### src/rtl/sddr_phy_pkg.sv
// Shared types, constants and the latency clamp used by the SDDR PHY burst sequencer.
package sddr_phy_pkg;

  localparam int SDDR_DATA_BITS = 16;
  localparam int SDDR_MAX_LAT   = 15;
  localparam int LAT_BITS       = $clog2(SDDR_MAX_LAT + 1);

  typedef logic [2*SDDR_DATA_BITS-1:0] sddr_pair_t;

  typedef logic [2:0] sddr_burst_state_t;
  localparam sddr_burst_state_t ST_IDLE   = 3'd0;
  localparam sddr_burst_state_t ST_W_LAT  = 3'd1;
  localparam sddr_burst_state_t ST_W_PRE  = 3'd2;
  localparam sddr_burst_state_t ST_W_DATA = 3'd3;
  localparam sddr_burst_state_t ST_W_POST = 3'd4;
  localparam sddr_burst_state_t ST_R_LAT  = 3'd5;
  localparam sddr_burst_state_t ST_R_DATA = 3'd6;
  localparam sddr_burst_state_t ST_GAP    = 3'd7;

  // Raw value carries one extra bit so cl + rd_delay cannot wrap before saturation.
  function automatic logic [LAT_BITS-1:0] clamp_lat(input logic [LAT_BITS:0] raw,
                                                     input logic [LAT_BITS:0] lo,
                                                     input logic [LAT_BITS:0] hi);
    logic [LAT_BITS:0] v;
    v = raw;
    if (v < lo) v = lo;
    if (v > hi) v = hi;
    return v[LAT_BITS-1:0];
  endfunction

endpackage

### src/rtl/sddr_lat_counter.sv
// Loadable down-counter with a zero flag; times the latency and bus-turnaround phases.
module sddr_lat_counter
  import sddr_phy_pkg::*;
#(
  parameter int WIDTH = LAT_BITS
) (
  input  logic             clk,
  input  logic             rst,
  input  logic             load_i,
  input  logic [WIDTH-1:0] load_val_i,
  input  logic             dec_i,
  output logic             zero_o
);

  logic [WIDTH-1:0] cnt_q;
  logic [WIDTH-1:0] cnt_d;

  // Load has priority; the count parks at zero rather than wrapping.
  always_comb begin
    cnt_d = cnt_q;
    if (load_i) begin
      cnt_d = load_val_i;
    end else if (dec_i && (cnt_q != '0)) begin
      cnt_d = cnt_q - WIDTH'(1);
    end
  end

  always_ff @(posedge clk) begin
    if (rst) begin
      cnt_q <= '0;
    end else begin
      cnt_q <= cnt_d;
    end
  end

  assign zero_o = (cnt_q == '0);

endmodule

### src/rtl/sddr_phy_burst_seq.sv
// PHY-side burst sequencer: counts CWL/CL itself and frames DQ/DQS enables, write requests and read capture.
module sddr_phy_burst_seq
  import sddr_phy_pkg::*;
#(
  parameter int DATA_BITS  = SDDR_DATA_BITS,
  parameter int BURST_LEN  = 8,
  parameter int MAX_LAT    = SDDR_MAX_LAT,
  parameter int GAP_CYCLES = 2
) (
  input  logic                   in_ddr_clock_i,
  input  logic                   in_phy_reset_i,
  input  logic [LAT_BITS-1:0]    cfg_cwl_i,
  input  logic [LAT_BITS-1:0]    cfg_cl_i,
  input  logic [LAT_BITS-1:0]    cfg_rd_delay_i,
  input  logic                   cmd_valid_i,
  input  logic                   cmd_write_i,
  output logic                   cmd_ready_o,
  output logic                   wr_data_req_o,
  input  logic [2*DATA_BITS-1:0] ctl_dq_i,
  output logic                   rd_valid_o,
  output logic                   rd_last_o,
  output logic [2*DATA_BITS-1:0] rd_data_o,
  output logic [2*DATA_BITS-1:0] phy_dq_o,
  output logic                   phy_dq_oe_o,
  output logic                   phy_dqs_oe_o,
  output logic                   phy_dqs_pre_o,
  input  logic [2*DATA_BITS-1:0] phy_dq_i
);

  localparam int PAIR_BITS = 2 * DATA_BITS;
  localparam int BEATS     = BURST_LEN / 2;
  localparam int BEAT_BITS = $clog2(BEATS + 1);
  localparam int GAP_BITS  = (GAP_CYCLES > 1) ? $clog2(GAP_CYCLES) : 1;
  localparam int CNT_BITS  = (LAT_BITS > GAP_BITS) ? LAT_BITS : GAP_BITS;

  localparam logic [BEAT_BITS-1:0] LAST_BEAT = BEAT_BITS'(BEATS - 1);
  localparam logic [CNT_BITS-1:0]  GAP_LOAD  = CNT_BITS'((GAP_CYCLES > 0) ? GAP_CYCLES - 1 : 0);
  localparam logic [LAT_BITS:0]    LAT_MAX_W = (LAT_BITS + 1)'(MAX_LAT);

  sddr_burst_state_t    state_q, state_d;
  logic [BEAT_BITS-1:0] beat_q, beat_d;

  logic                 cmd_ready_q, cmd_ready_d;
  logic                 wr_data_req_q, wr_data_req_d;
  logic                 rd_valid_q, rd_valid_d;
  logic                 rd_last_q, rd_last_d;
  logic [PAIR_BITS-1:0] rd_data_q, rd_data_d;
  logic [PAIR_BITS-1:0] phy_dq_q, phy_dq_d;
  logic                 phy_dq_oe_q, phy_dq_oe_d;
  logic                 phy_dqs_oe_q, phy_dqs_oe_d;
  logic                 phy_dqs_pre_q, phy_dqs_pre_d;

  logic                 cnt_load;
  logic [CNT_BITS-1:0]  cnt_load_val;
  logic                 cnt_dec;
  logic                 cnt_zero;
  logic                 enter_gap;

  logic [LAT_BITS-1:0]  cwl_lat;
  logic [LAT_BITS-1:0]  rl_lat;

  assign cwl_lat = clamp_lat({1'b0, cfg_cwl_i}, (LAT_BITS + 1)'(2), LAT_MAX_W);
  assign rl_lat  = clamp_lat({1'b0, cfg_cl_i} + {1'b0, cfg_rd_delay_i},
                             (LAT_BITS + 1)'(1), LAT_MAX_W);

  sddr_lat_counter #(
    .WIDTH(CNT_BITS)
  ) u_lat_counter (
    .clk       (in_ddr_clock_i),
    .rst       (in_phy_reset_i),
    .load_i    (cnt_load),
    .load_val_i(cnt_load_val),
    .dec_i     (cnt_dec),
    .zero_o    (cnt_zero)
  );

  // Write latency loads cwl-2 so W_LAT spans cycles 0..cwl-2; read loads rl so capture starts after cycle rl.
  always_comb begin
    state_d      = state_q;
    beat_d       = beat_q;
    cnt_load     = 1'b0;
    cnt_load_val = '0;
    cnt_dec      = 1'b0;
    enter_gap    = 1'b0;
    case (state_q)
      ST_IDLE: begin
        if (cmd_valid_i && cmd_ready_q) begin
          cnt_load = 1'b1;
          if (cmd_write_i) begin
            state_d      = ST_W_LAT;
            cnt_load_val = CNT_BITS'(cwl_lat) - CNT_BITS'(2);
          end else begin
            state_d      = ST_R_LAT;
            cnt_load_val = CNT_BITS'(rl_lat);
          end
        end
      end
      ST_W_LAT: begin
        if (cnt_zero) state_d = ST_W_PRE;
        else          cnt_dec = 1'b1;
      end
      ST_W_PRE: begin
        state_d = ST_W_DATA;
        beat_d  = '0;
      end
      ST_W_DATA: begin
        if (beat_q == LAST_BEAT) state_d = ST_W_POST;
        else                     beat_d  = beat_q + BEAT_BITS'(1);
      end
      ST_W_POST: begin
        enter_gap = 1'b1;
      end
      ST_R_LAT: begin
        if (cnt_zero) begin
          state_d = ST_R_DATA;
          beat_d  = '0;
        end else begin
          cnt_dec = 1'b1;
        end
      end
      ST_R_DATA: begin
        if (beat_q == LAST_BEAT) enter_gap = 1'b1;
        else                     beat_d    = beat_q + BEAT_BITS'(1);
      end
      ST_GAP: begin
        if (cnt_zero) state_d = ST_IDLE;
        else          cnt_dec = 1'b1;
      end
      default: begin
        state_d = ST_IDLE;
      end
    endcase
    if (enter_gap) begin
      if (GAP_CYCLES == 0) begin
        state_d = ST_IDLE;
      end else begin
        state_d      = ST_GAP;
        cnt_load     = 1'b1;
        cnt_load_val = GAP_LOAD;
      end
    end
  end

  // Outputs are decoded from the next state so every port comes straight off a flop.
  always_comb begin
    cmd_ready_d   = (state_d == ST_IDLE);
    wr_data_req_d = (state_d == ST_W_PRE) || ((state_d == ST_W_DATA) && (beat_d != LAST_BEAT));
    phy_dq_oe_d   = (state_d == ST_W_DATA);
    phy_dqs_oe_d  = (state_d == ST_W_PRE) || (state_d == ST_W_DATA) || (state_d == ST_W_POST);
    phy_dqs_pre_d = (state_d == ST_W_PRE);
    phy_dq_d      = (state_d == ST_W_DATA) ? ctl_dq_i : '0;
    rd_valid_d    = (state_d == ST_R_DATA);
    rd_last_d     = (state_d == ST_R_DATA) && (beat_d == LAST_BEAT);
    rd_data_d     = (state_d == ST_R_DATA) ? phy_dq_i : rd_data_q;
  end

  always_ff @(posedge in_ddr_clock_i) begin
    if (in_phy_reset_i) begin
      state_q       <= ST_IDLE;
      beat_q        <= '0;
      cmd_ready_q   <= 1'b0;
      wr_data_req_q <= 1'b0;
      rd_valid_q    <= 1'b0;
      rd_last_q     <= 1'b0;
      rd_data_q     <= '0;
      phy_dq_q      <= '0;
      phy_dq_oe_q   <= 1'b0;
      phy_dqs_oe_q  <= 1'b0;
      phy_dqs_pre_q <= 1'b0;
    end else begin
      state_q       <= state_d;
      beat_q        <= beat_d;
      cmd_ready_q   <= cmd_ready_d;
      wr_data_req_q <= wr_data_req_d;
      rd_valid_q    <= rd_valid_d;
      rd_last_q     <= rd_last_d;
      rd_data_q     <= rd_data_d;
      phy_dq_q      <= phy_dq_d;
      phy_dq_oe_q   <= phy_dq_oe_d;
      phy_dqs_oe_q  <= phy_dqs_oe_d;
      phy_dqs_pre_q <= phy_dqs_pre_d;
    end
  end

  assign cmd_ready_o   = cmd_ready_q;
  assign wr_data_req_o = wr_data_req_q;
  assign rd_valid_o    = rd_valid_q;
  assign rd_last_o     = rd_last_q;
  assign rd_data_o     = rd_data_q;
  assign phy_dq_o      = phy_dq_q;
  assign phy_dq_oe_o   = phy_dq_oe_q;
  assign phy_dqs_oe_o  = phy_dqs_oe_q;
  assign phy_dqs_pre_o = phy_dqs_pre_q;

endmodule

### config.mk
export PLATFORM = asap7
export DESIGN_NAME = sddr_phy_burst_seq
export DESIGN_NICKNAME = d
export VERILOG_FILES = /design/src/rtl/sddr_phy_pkg.sv /design/src/rtl/sddr_lat_counter.sv /design/src/rtl/sddr_phy_burst_seq.sv
export SDC_FILE = /design/constraint.sdc
export NUM_CORES = 1
export LEC_CHECK = 0
export BUFFER_PORTS_ARGS = -buffer_cell BUFx2_ASAP7_75t_R
export CAP_MARGIN = 20
export CORE_AREA = 1 1 13.4 10.6
export CORNER = BC
export CTS_BUF_LIST = BUFx4_ASAP7_75t_R BUFx8_ASAP7_75t_R BUFx16f_ASAP7_75t_R
export CTS_CLUSTER_SIZE = 10
export DETAILED_ROUTE_END_ITERATION = 10
export DIE_AREA = 0 0 14.4 11.6
export GPL_ROUTABILITY_DRIVEN = 0
export PLACE_DENSITY_LB_ADDON = 0.05
export SETUP_SLACK_MARGIN = 10.0
export SYNTH_ARGS = -nofsm -noshare
export SYNTH_HDL_FRONTEND = slang
export SYNTH_SLANG_ARGS = --single-unit
### constraint.sdc
# times in ps, capacitances in fF
create_clock -name in_ddr_clock_i -period 580 [get_ports in_ddr_clock_i]
set_clock_uncertainty 10 [all_clocks]
set_input_delay 116 -clock in_ddr_clock_i [delete_from_list [all_inputs] [get_ports in_ddr_clock_i]]
set_output_delay 116 -clock in_ddr_clock_i [all_outputs]
set_load 2 [all_outputs]
-- Word level (Yosys, flattened, before mapping)
Index checks and enable logic that the tools add are counted.
W data, S select, Z words.
- add/sub/neg operators: 4
- $lt $le $gt $ge: 4
- eq/ne operators: 14
- mux-type cells: 28
- bitwise operators: 1
- reduce and logical (&&, ||, !) cells: 15
- operator list (operator ; number):
    $mux W4 ; 9
    $mux W3 ; 9
    $eq A3 B2 Y1 const B ; 6
    $eq A3 B3 Y1 const B ; 6
    $pmux W3 S6 ; 1
    $gt A5 B4 Y1 const B ; 2
    $pmux W3 S3 ; 1
    $logic_not A3 Y1 ; 2
    $mux W1 ; 6
    $add A4 B4 Y5 ; 1
    $lt A5 B1 Y1 const B ; 1
    $mux W5 ; 1
    $logic_and A1 B1 Y1 ; 4
    $logic_not A4 Y1 ; 1
    $lt A4 B2 Y1 const B ; 1
    $reduce_bool A4 Y1 ; 1
    $reduce_or A2 Y1 ; 2
    $sub A4 B1 Y4 const B ; 1
    $sub A4 B2 Y4 const B ; 1
    $add A3 B1 Y3 const B ; 1
    $eq A3 B1 Y1 const B ; 1
    $logic_or A1 B1 Y1 ; 3
    $ne A3 B2 Y1 const B ; 1
    $reduce_or A3 Y1 ; 1
    3 further kinds ; 3
- bits in registers: 81
- output and inout port bits: 71
- word-level logic and storage cells: 78

-- Depth between registers and ports, before layout
Gate-level depths: netlist (run 1).
- depth in word-level cells: 10
- depth in mapped cells: 10

-- By module
A second synthesis (run 1) with hierarchy kept.
- cells, all modules: 398
- area, all modules: 56.089 um2
- modules (own cells, without submodules) (module ; instances ; cells an instance ; area an instance (um2)):
    sddr_phy_burst_seq ; 1 ; 372 ; 52.692
    sddr_lat_counter ; 1 ; 26 ; 3.397

-- Worst setup path before layout (run 1)
OpenSTA, ideal clock, no wires.
- path kind: input-to-reg
- from: input cfg_cl_i[0]
- to: register u_lat_counter.cnt_q[0]
- setup time: 15.0 ps
- arrival: 282.4 ps
- data required time: 555.0 ps
- path slack: 272.6 ps
- cell stages on the path: 10
- path through: AND2x2 > MAJx2 > MAJx2 > INVx1 > FAx1 > INVx1 > AND4x1 > OR4x1 > AO22x1 > AND2x2
- cells in the longest elaborated chain, start to end: 10
- RTL lines (item ; RTL line ; source):
    start: declaration ; sddr_phy_burst_seq.sv:13 ; input logic [LAT_BITS-1:0] cfg_cl_i,
    $add A4 B4 Y5 * ; sddr_phy_burst_seq.sv:63 ; assign rl_lat = clamp_lat({1'b0, cfg_cl_i} + {1'b0, cfg_rd_delay_i},
    $lt A5 B1 Y1 ; sddr_phy_pkg.sv:26 ; if (v < lo) v = lo;
    $mux W5 * ; sddr_phy_pkg.sv:26 ;
    $gt A5 B4 Y1 ; sddr_phy_pkg.sv:27 ; if (v > hi) v = hi;
    $mux W4 * ; sddr_phy_pkg.sv:27 ;
    $mux W4 * ; sddr_phy_burst_seq.sv:89 ; if (cmd_write_i) begin
    $mux W4 * ; sddr_phy_burst_seq.sv:87 ; if (cmd_valid_i && cmd_ready_q) begin
    $mux W4 * ; sddr_phy_burst_seq.sv:85 ; case (state_q)
    $mux W4 * ; sddr_phy_burst_seq.sv:133 ; if (enter_gap) begin
    $mux W4 * ; sddr_lat_counter.sv:21 ; if (load_i) begin
    end signal: assignment ; sddr_lat_counter.sv:32 ; cnt_q <= cnt_d;
    end: declaration ; sddr_lat_counter.sv:15 ; logic [WIDTH-1:0] cnt_q;
Every way passes the cells marked *; elsewhere a longest branch is shown, timed or not.
A chain may end at the register's enable or synchronous reset.

-- Worst setup path in the final report (run 1)
- from: register state_q[1]
- to: register rd_data_q[28], in the netlist rd_data_o[28]
- cells in the longest elaborated chain, start to end: 4
- elaborated cells between the ends (all ways): 17
- those cells by class: eq/ne (8); mux (8); reduce/logical (1)
- RTL lines (item ; RTL line ; source):
    start: declaration ; sddr_phy_burst_seq.sv:40 ; sddr_burst_state_t state_q, state_d;
    start signal: assignment ; sddr_phy_burst_seq.sv:171 ; state_q <= state_d;
    $eq A3 B3 Y1, or another cell as far along ; sddr_phy_burst_seq.sv:85 ;
    $pmux W3 S6 or $pmux W1 S2 (tied branches) ; sddr_phy_burst_seq.sv:85 ;
    $mux W3 * ; sddr_phy_burst_seq.sv:133 ;
    $eq A3 B3 Y1 * ; sddr_phy_burst_seq.sv:154 ; rd_data_d = (state_d == ST_R_DATA) ? phy_dq_i : rd_data_q;
    end signal: assignment ; sddr_phy_burst_seq.sv:177 ; rd_data_q <= rd_data_d;
    end: declaration ; sddr_phy_burst_seq.sv:47 ; logic [PAIR_BITS-1:0] rd_data_q, rd_data_d;
Marked as above.

==> results of run 1 <==
-- Yosys cell counts (3+ instances only) --
cell and instances:
AND2x2 35, AND3x1 10, AND4x1 7, AO21x1 11, AOI211x1 3, BUFx2 12, BUFx3 7, DFFHQNx1 81
INVx1 92, MAJx2 3, NAND2x1 7, NOR2x1 11, OA211x2 38, OA21x2 9, OAI21x1 3, OR2x2 34
OR3x1 4, XNOR2x2 4
-- sequential cells by signal, summed over array words and instances, names as in the netlist --
name,count
phy_dq_o,32
phy_dqs_oe_o,1
beat_q,3
state_q,3
rd_data_o,32
phy_dq_oe_o,1
rd_last_o,1
cmd_ready_o,1
u_lat_counter.cnt_q,4
phy_dqs_pre_o,1
rd_valid_o,1
wr_data_req_o,1
-- layout make-up --
type / count / area (sq um)
clock buffers: 13 / 1.84
clock inverters: 3 / 0.496
fillers: 688 / 54.3
inverters: 92 / 4.02
multi-input cells: 192 / 19.6
flip-flops and latches: 81 / 23.6
well taps: 70 / 2.04
repair buffers: 150 / 10.9
-- metal layers --
metal	track usage [%]	routed length, um
M2	15.2	379
M3	12.6	385
M4	4.03	110
M5	3.88	78
M6	0	0
M7	0	0
-- power by group --
part | switching (mW) | leakage (nW) | internal, mW
registers | 0.0252 | 13.3 | 0.268
clock network | 0.0779 | 1.79 | 0.0836
logic | 0.102 | 26.9 | 0.116
total | 0.205 | 42.0 | 0.467
-- logic make-up (layout without fill, tap and decap cells) --
logic type / count (synthesis) / in the layout
fa+ha+maj: 5 / 5
xor+xnor: 5 / 5
buf+inv: 111 / 258
compound gates: 71 / 71
simple gates: 111 / 111
flops: 81 / 81
-- path summary, 6_finish.rpt --
kind / from / end / slack, ps / cells after the start
max reg2reg: state_q[1]$_SDFF_PP0_ / rd_data_o[28]$_SDFFE_PP0P_ / 199 / 5
min: u_lat_counter.cnt_q[3]$_SDFFE_PP0P_ / u_lat_counter.cnt_q[3]$_SDFFE_PP0P_ / 40 / 2
max: state_q[1]$_SDFF_PP0_ / rd_data_o[28]$_SDFFE_PP0P_ / 199 / 5
min reg2reg: u_lat_counter.cnt_q[3]$_SDFFE_PP0P_ / u_lat_counter.cnt_q[3]$_SDFFE_PP0P_ / 40 / 2
-- worst reg2reg max path, delay by kind of cell, from the launching register on --
kind | cells | stage delay, ps
compound gates | 2 | 132
buf+inv | 2 | 144
flops | 1 | 69
simple gates | 1 | 24
==> impl_results.md, run 1 <==
- Yosys reg bits: 81
- DRT iter0 DRCs: 80
- Worst Slack Setup Final: 199 ps
- Port bufs: 150
- Area grow syn2layout: 28.3%
- Placed Area: ~60 sq um
- Total vias in the final route: 3,579
- Overall die width: 14.4 um
- Post-synthesis compound-gate area fraction: between 10% and 20%
- Tcrit/Tclk final: roughly two thirds
- Crit path DAT: 416 ps
- Antenna-violating nets left: 0
- Inst Count DP: between 500 and 600
- Hold slack: 40.1 ps
- Post-Syn Nets: 466
- Pwr Total: 0.672 mW
- Top cell type's share of synthesized area: 48.4%
- Grt ovf: 0
- Share of cells above drive strength 1: between 50 and 60%
- Final net count: 608
- Post-detailed-route DRC marker count: 0
- Initial core utilization: 41.7%
- Top cell by count, worst path: INVx1
- Die area: 167 sq um
- Height of the die: 11.6 um
- Post-synthesis sequential area ratio: 48.4%
- CP Class: flip-flop to flip-flop
- Fmax: 2.62 GHz
- Slowest CP cell: INVx1
- Tmin final: between 300 and 400 ps
- Post-synth cell types: 27
- Lkg Pwr: roughly 42 nW
- Post-CTS Setup Bufs: 0
- Critical Path End Type: flip-flop
- IO Count: approximately 150
- Adder-Cell Fraction of Synth Area: 1.64%
- Max Root-Sink Buffers: 2
- Required time of the critical path: 615 ps
- Avg Synthesized Cell Area: approximately 0.13 sq um
- Largest net degree at the start of global routing: 41
- # clock sinks: 81
- Max-slew violation count: 0
- H-Tree Depth: 3
- Post-synth top area cell: DFFHQNx1
- Dpl ws: 195 ps
- Root buf cell: BUFx4
- RSZ-0062 raised after global routing: no
- Prevailing post-synth register cell: DFFHQNx1
- Synth warn: 1
- Insertion delay to the later sink of the worst-skew pair: 47 ps
- Total Routing Usage GR: 7.19%
- CP delay by family, top: buffers and inverters
- Max VDD drop: between 0.003 and 0.004 V
- Mapped Cells: 384
- Via-to-Cell Ratio: 5.96
- DP HPWL: 724 um
- Post-layout util: 53.5%
- Xor/xnor share of the synthesized area: 1.64%
- Worst-path maximum fanout: 34
- Fin area: 62.6 sq um
- Post-Layout Cell Count: 601
- # setup viols final: 0
- # hold bufs at CTS: 0
- Drt pass-1 iters: 4
- Mapped Area: a little under 50 sq um
- Synth area leaders: DFFHQNx1, OA211x2, INVx1, AND2x2, OR2x2
- First-pass GRT wire length: about 1.6 mm
- Pwr per Cell Area: 10,700 nW/um^2
- Worst-margin pin slew: 174 ps
- CTS tree: done
- Worst Hold Class: flip-flop to flip-flop
- Crit path launch type: flip-flop
- Commonest non-fill, non-tap cells in the layout: BUFx2, INVx1, DFFHQNx1
- Worst slew margin: 45.7%
- PostCTS Resize Cnt: 0
- Num CTS Buffers: 9
- Simple logic cell fraction of the synthesized area: 20.2%
- Slowest cell delay on critical path: 104 ps
- Drt wl/cell: between 1.5 and 2 um
- Final hold viol count: 0
- Commonest non-fill, non-tap cell in the layout: BUFx2
- CP Buf/Inv Count: 2
- Clk slew on worst S/H paths: 19 ps
- Diode count: 0
- Max-cap violations: 0
- Largest family of logic cells by synthesized area: simple AND/OR/NAND/NOR gates
- Post-synth ARST share: 0%
- Worst path cell trace: INVx1 -> AND3x1 -> OAI21x1 -> INVx1 -> OA211x2
- Status: completed
- FP Rows: 35
- Setup TNS: 0 ps
- Core Footprint: between 100 and 150 sq um
- Routed wire length: around 950 um
- Vias in the first global route: 3,649
Note: power is estimated with default switching activity, not from simulation.
==> inputs of run 2 (changes only) <==
clock period = 330 ps   (was 580 ps; I/O delays follow)
==> run 2 against run 1 <==
  * Maximum frequency is 50% higher
  * Final area is 0.56% higher
  * Total power is 74% higher
  * Critical path depth is 1 higher
  * Setup slack worse by 120 ps
  * Sequential power is 69% higher
  * Sequential share of layout area is 0.21 points lower
  * Register-to-register slack worse by 120 ps
  * Die area stayed put
  * Count of clock-buffer cells in the layout is 2 lower
  * Clock power is 65% higher
  * Routed wire length is 2.5% higher
  * Largest cell class unchanged
  * Largest power group unchanged
==> impl_results.md, run 2 (synthesis results as in run 1) <==
- Status: completed
- Core Footprint: 117 sq um
- Worst slew margin: 71.6%
- Initial core utilization: 41.7%
- Post-CTS Setup Bufs: 0
- Max Root-Sink Buffers: 2
- Total vias in the final route: 3,576
- Commonest non-fill, non-tap cell in the layout: BUFx2
- Worst-path maximum fanout: 24
- Post-layout util: 53.8%
- H-Tree Depth: 3
- Routed wire length: 977 um
- Final hold viol count: 0
- Largest net degree at the start of global routing: 40
- Drt wl/cell: 1.61 um
- Fin area: 62.9 sq um
- Lkg Pwr: approximately 42 nW
- Hold slack: 18.0 ps
- M4 WL: 90 um
- Num CTS Buffers: 9
- Antenna-violating nets left: 0
- DRT iter0 DRCs: 96
- Max VDD drop: 0.00582 V
- Placed Area: 60.8 sq um
- Slowest cell delay on critical path: roughly 52 ps
- Required time of the critical path: between 300 and 400 ps
- Setup TNS: 0 ps
- Pwr per Cell Area: around 19,000 nW/um^2
- Insertion delay to the later sink of the worst-skew pair: 48 ps
- Worst path cell trace: AND4x1 -> AND3x1 -> OAI21x1 -> BUFx3 -> OR2x2 -> OA211x2
- RSZ-0062 raised after global routing: no
- Commonest non-fill, non-tap cells in the layout: BUFx2, INVx1, DFFHQNx1
- # hold bufs at CTS: 0
- Clk slew on worst S/H paths: between 20 and 25 ps
- Post-detailed-route DRC marker count: 0
- Worst Slack Setup Final: 76.0 ps
- M2 wire length: around 410 um
- Final net count: 614
- Fillcell total: 658
- Max-slew violation count: 0
- Diode count: 0
- Fmax: 3.94 GHz
- PostCTS Resize Cnt: 0
- Grt ovf: 0
- Dpl ws: 50.6 ps
- Area grow syn2layout: 29.1%
- Total Routing Usage GR: about 7.3%
- Overall die width: 14.4 um
- Vias in the first global route: 3,527
- Height of the die: 11.6 um
- Share of cells above drive strength 1: 55.5%
- Port bufs: 150
- # clock sinks: just over 80
- Die area: 167 sq um
- # setup viols final: 0
- Worst-margin pin slew: slightly above 90 ps
- Routed length on M3: ~400 um
- First-pass GRT wire length: 1.58 mm
- IO Count: around 150
- Crit path launch type: flip-flop
- CTS tree: done
- Crit path DAT: 292 ps
- Critical Path End Type: flip-flop
- Via-to-Cell Ratio: about 6
- CP Class: flip-flop to flip-flop
- Slowest CP cell: DFFHQNx1
- Max-cap violations: 0
- FP Rows: 35
- Tcrit/Tclk final: 77.0%
- Root buf cell: BUFx4
- DP HPWL: approximately 740 um
- Tmin final: around 250 ps
- Worst Hold Class: input pin to flip-flop
- Drt pass-1 iters: 2
## run 2: cell count changes in the layout (fill, tap and decap cells not counted), sizes merged
| cell | before | now |
|---|---|---|
| BUF | 163 | 167 |
| INV | 94 | 96 |
## run 2: stage by stage
step           power, mW  std cells
2_1_floorplan      0.837        384
3_3_place_gp       0.920        591
3_5_place_dp       0.922        591
4_1_cts             1.18        607
5_1_grt             1.21        607
6_report            1.17        607
## run 2: where the power goes
| part | internal (mW) | switching, mW | leakage (nW) |
|---|---|---|---|
| clock | 0.119 | 0.147 | 1.59 |
| sequential | 0.470 | 0.0242 | 13.3 |
| combinational | 0.209 | 0.202 | 27.6 |
## run 2: cell type report
type                            count  area, sq um  share of cell area [%]
Tap cell                           70         2.04                    3.24
Multi-Input combinational cell    192         19.6                    31.2
Sequential cell                    81         23.6                    37.5
Timing Repair Buffer              156         11.5                    18.2
Clock buffer                       11         1.41                    2.25
Clock inverter                      5        0.744                    1.18
Inverter                           92         4.02                    6.39
## run 2: routing by layer
metal  up-vias  share of wire (%)  GRT usage (%)
M1        1495                  -              -
M2        1750                 42           16.6
M3         239                 41           12.6
M4          92                9.2           3.26
M5           0                7.4           3.64
M6           0                  0              0
M7           -                  0              0
## run 2: worst paths after layout
kind / end / cells after the start / slack [ps] / from
worst min register to register: u_lat_counter.cnt_q[3]$_SDFFE_PP0P_ / 2 / 40 / u_lat_counter.cnt_q[3]$_SDFFE_PP0P_
worst max register to register: rd_data_o[10]$_SDFFE_PP0P_ / 6 / 76 / u_lat_counter.cnt_q[0]$_SDFFE_PP0P_
worst min-delay path: phy_dq_o[30]$_SDFF_PP0_ / 2 / 18 / ctl_dq_i[30]
worst max-delay path: rd_data_o[10]$_SDFFE_PP0P_ / 6 / 76 / u_lat_counter.cnt_q[0]$_SDFFE_PP0P_
## run 2: critical path: cells and delay by family, from the launching register on
family	cells	cell delay, ps
buffers and inverters	1	35
AOI/OAI and AO/OA	2	50
and+or+nand+nor	3	100
DFF	1	52
==> inputs of run 3 (changes only) <==
clock period = 220 ps   (was 330 ps; I/O delays follow)
==> run 3 against run 2 <==
  * Total power grew 55%
  * Count of clock-buffer cells in the layout did not move
  * Die area is the same
  * Critical path depth increased by 1
  * Worst hold slack lost 16 ps
  * First-iteration DRC count decreased by 45%
  * Clock power rose by 49%
  * Sequential share of layout area down 2.3 points
  * Non-clock buffer count rose by 49
  * Global-route usage rose by 0.13 points
  * Critical path type unchanged
  * Largest power group unchanged
==> impl_results.md, run 3 (synthesis results as in run 1) <==
- Crit path DAT: 239 ps
- Antenna-violating nets left: 0
- Inst Count DP: 608
- Fmax: just under 5 GHz
- Critical Path End Type: flip-flop
- Grt ovf: 0
- CTS tree: done
- Vias in the first global route: 3,759
- Via-to-Cell Ratio: 5.68
- Final hold viol count: 0
- DRT iter0 DRCs: 53
- First-pass GRT wire length: roughly 1.6 mm
- Height of the die: 11.6 um
- Total Routing Usage GR: approximately 7.4%
- IO Count: 151
- Total vias in the final route: 3,728
- # setup viols final: 0
- Worst-margin pin slew: 61.4 ps
- Die area: 167 sq um
- Final net count: 663
- Tcrit/Tclk final: between 90% and 100%
- Required time of the critical path: 257 ps
- Slowest cell delay on critical path: 48 ps
- Insertion delay to the later sink of the worst-skew pair: 48 ps
- # clock sinks: about 80
- Post-detailed-route DRC marker count: 0
- Initial core utilization: 41.7%
- FP Rows: 35
- H-Tree Depth: 3
- Status: completed
- Max-cap violations: 0
- Diode count: 0
- Tmin final: between 200 and 250 ps
- Overall die width: 14.4 um
- RSZ-0062 raised after global routing: no
- Lkg Pwr: 46.2 nW
- Worst Hold Class: input pin to flip-flop
- Post-Layout Cell Count: 656
- DP HPWL: roughly 750 um
- Port bufs: 150
- Worst path cell trace: NOR2x1 -> NAND2x1 -> AND3x1 -> OAI21x1 -> BUFx3 -> OR2x2 -> OA211x2
- Share of cells above drive strength 1: 59.9%
- Commonest non-fill, non-tap cells in the layout: BUFx2, INVx1, DFFHQNx1
- Commonest non-fill, non-tap cell in the layout: BUFx2
- Worst-path maximum fanout: 14
- Max Root-Sink Buffers: 2
- Slowest CP cell: DFFHQNx1
- Max VDD drop: 0.00791 V
- CP Class: flip-flop to flip-flop
- Max-slew violation count: 0
- Num CTS Buffers: 9
- Drt pass-1 iters: 4
- Drt wl/cell: 1.50 um
- Setup TNS: 0 ps
- Root buf cell: BUFx4
- Area grow syn2layout: 37.7%
- Crit path launch type: flip-flop
- Core Footprint: between 100 and 150 sq um
- Clk slew on worst S/H paths: 21 ps
- Worst slew margin: a little over 80%
- Largest net degree at the start of global routing: 40
- Routed wire length: about 990 um
- Pwr per Cell Area: 27,000 nW/um^2
## run 3: cell types whose count changed in the layout (fill, tap and decap cells not counted), moves of 2 or more
cell    before  now
INVx1       92   90
INVx2        0    2
BUFx2      150  182
INVx5        2    4
BUFx3        6   20
BUFx6f       0    3
## run 3: area by class of cell
| type | count | area [sq um] |
|---|---|---|
| Clock inverter | 5 | 0.729 |
| Tap cell | 70 | 2.04 |
| Sequential cell | 81 | 23.6 |
| Fill cell | 626 | 49.7 |
| Inverter | 92 | 4.05 |
| Timing Repair Buffer | 205 | 15.5 |
| Multi-Input combinational cell | 192 | 19.8 |
| Clock buffer | 11 | 1.41 |
## run 3: path summary, 6_finish.rpt
kind	slack, ps	endpoint	from	depth (start not counted)
min reg2reg	41	u_lat_counter.cnt_q[3]$_SDFFE_PP0P_	u_lat_counter.cnt_q[3]$_SDFFE_PP0P_	2
max reg2reg	18	rd_data_o[10]$_SDFFE_PP0P_	beat_q[0]$_SDFF_PP0_	7
max	18	rd_data_o[10]$_SDFFE_PP0P_	beat_q[0]$_SDFF_PP0_	7
min	2	rd_valid_o$_SDFF_PP0_	in_phy_reset_i	2
## run 3: metal layers
metal / wire length (um) / GRT usage (%)
M2: 403 / 16.5
M5: 68 / 3.26
M7: 0 / 0
M6: 0 / 0
M4: 118 / 4.27
M3: 394 / 12.7
## run 3: where the power goes
part	total [mW]	switching, mW	internal [mW]
registers	0.739	0.0338	0.705
logic	0.679	0.318	0.361
clock network	0.397	0.218	0.178
total	1.81	0.570	1.24
## run 3: per-stage QoR
stage	power, mW	worst slack (ps)	utilization [%]	hold slack, ps	area [sq um]
detailed placement	1.43	-25.9	53.6	40.4	62.6
global placement	1.43	-24.3	53.6	41.0	62.6
floorplan	1.26	-7.80	-	36.9	49.0
global route	1.88	11.8	57.4	0.931	67.1
finish	1.81	17.8	57.4	2.12	67.1
CTS	1.83	15.5	57.4	0.452	67.1
## run 3: worst max-delay path, delay by kind of cell (launching register included)
kind	cells	cell delay, ps
AND/OR/NAND/NOR	4	72
flip-flops	1	48
AO/OA/AOI/OAI	2	41
buffers and inverters	1	27
## run 3: what timing repair did
item,in CTS,in global routing
setup buffers,0,0
hold endpoints to repair,32,0
hold buffers,32,0
gates resized for setup,0,1
endpoints found under the setup margin,0,1
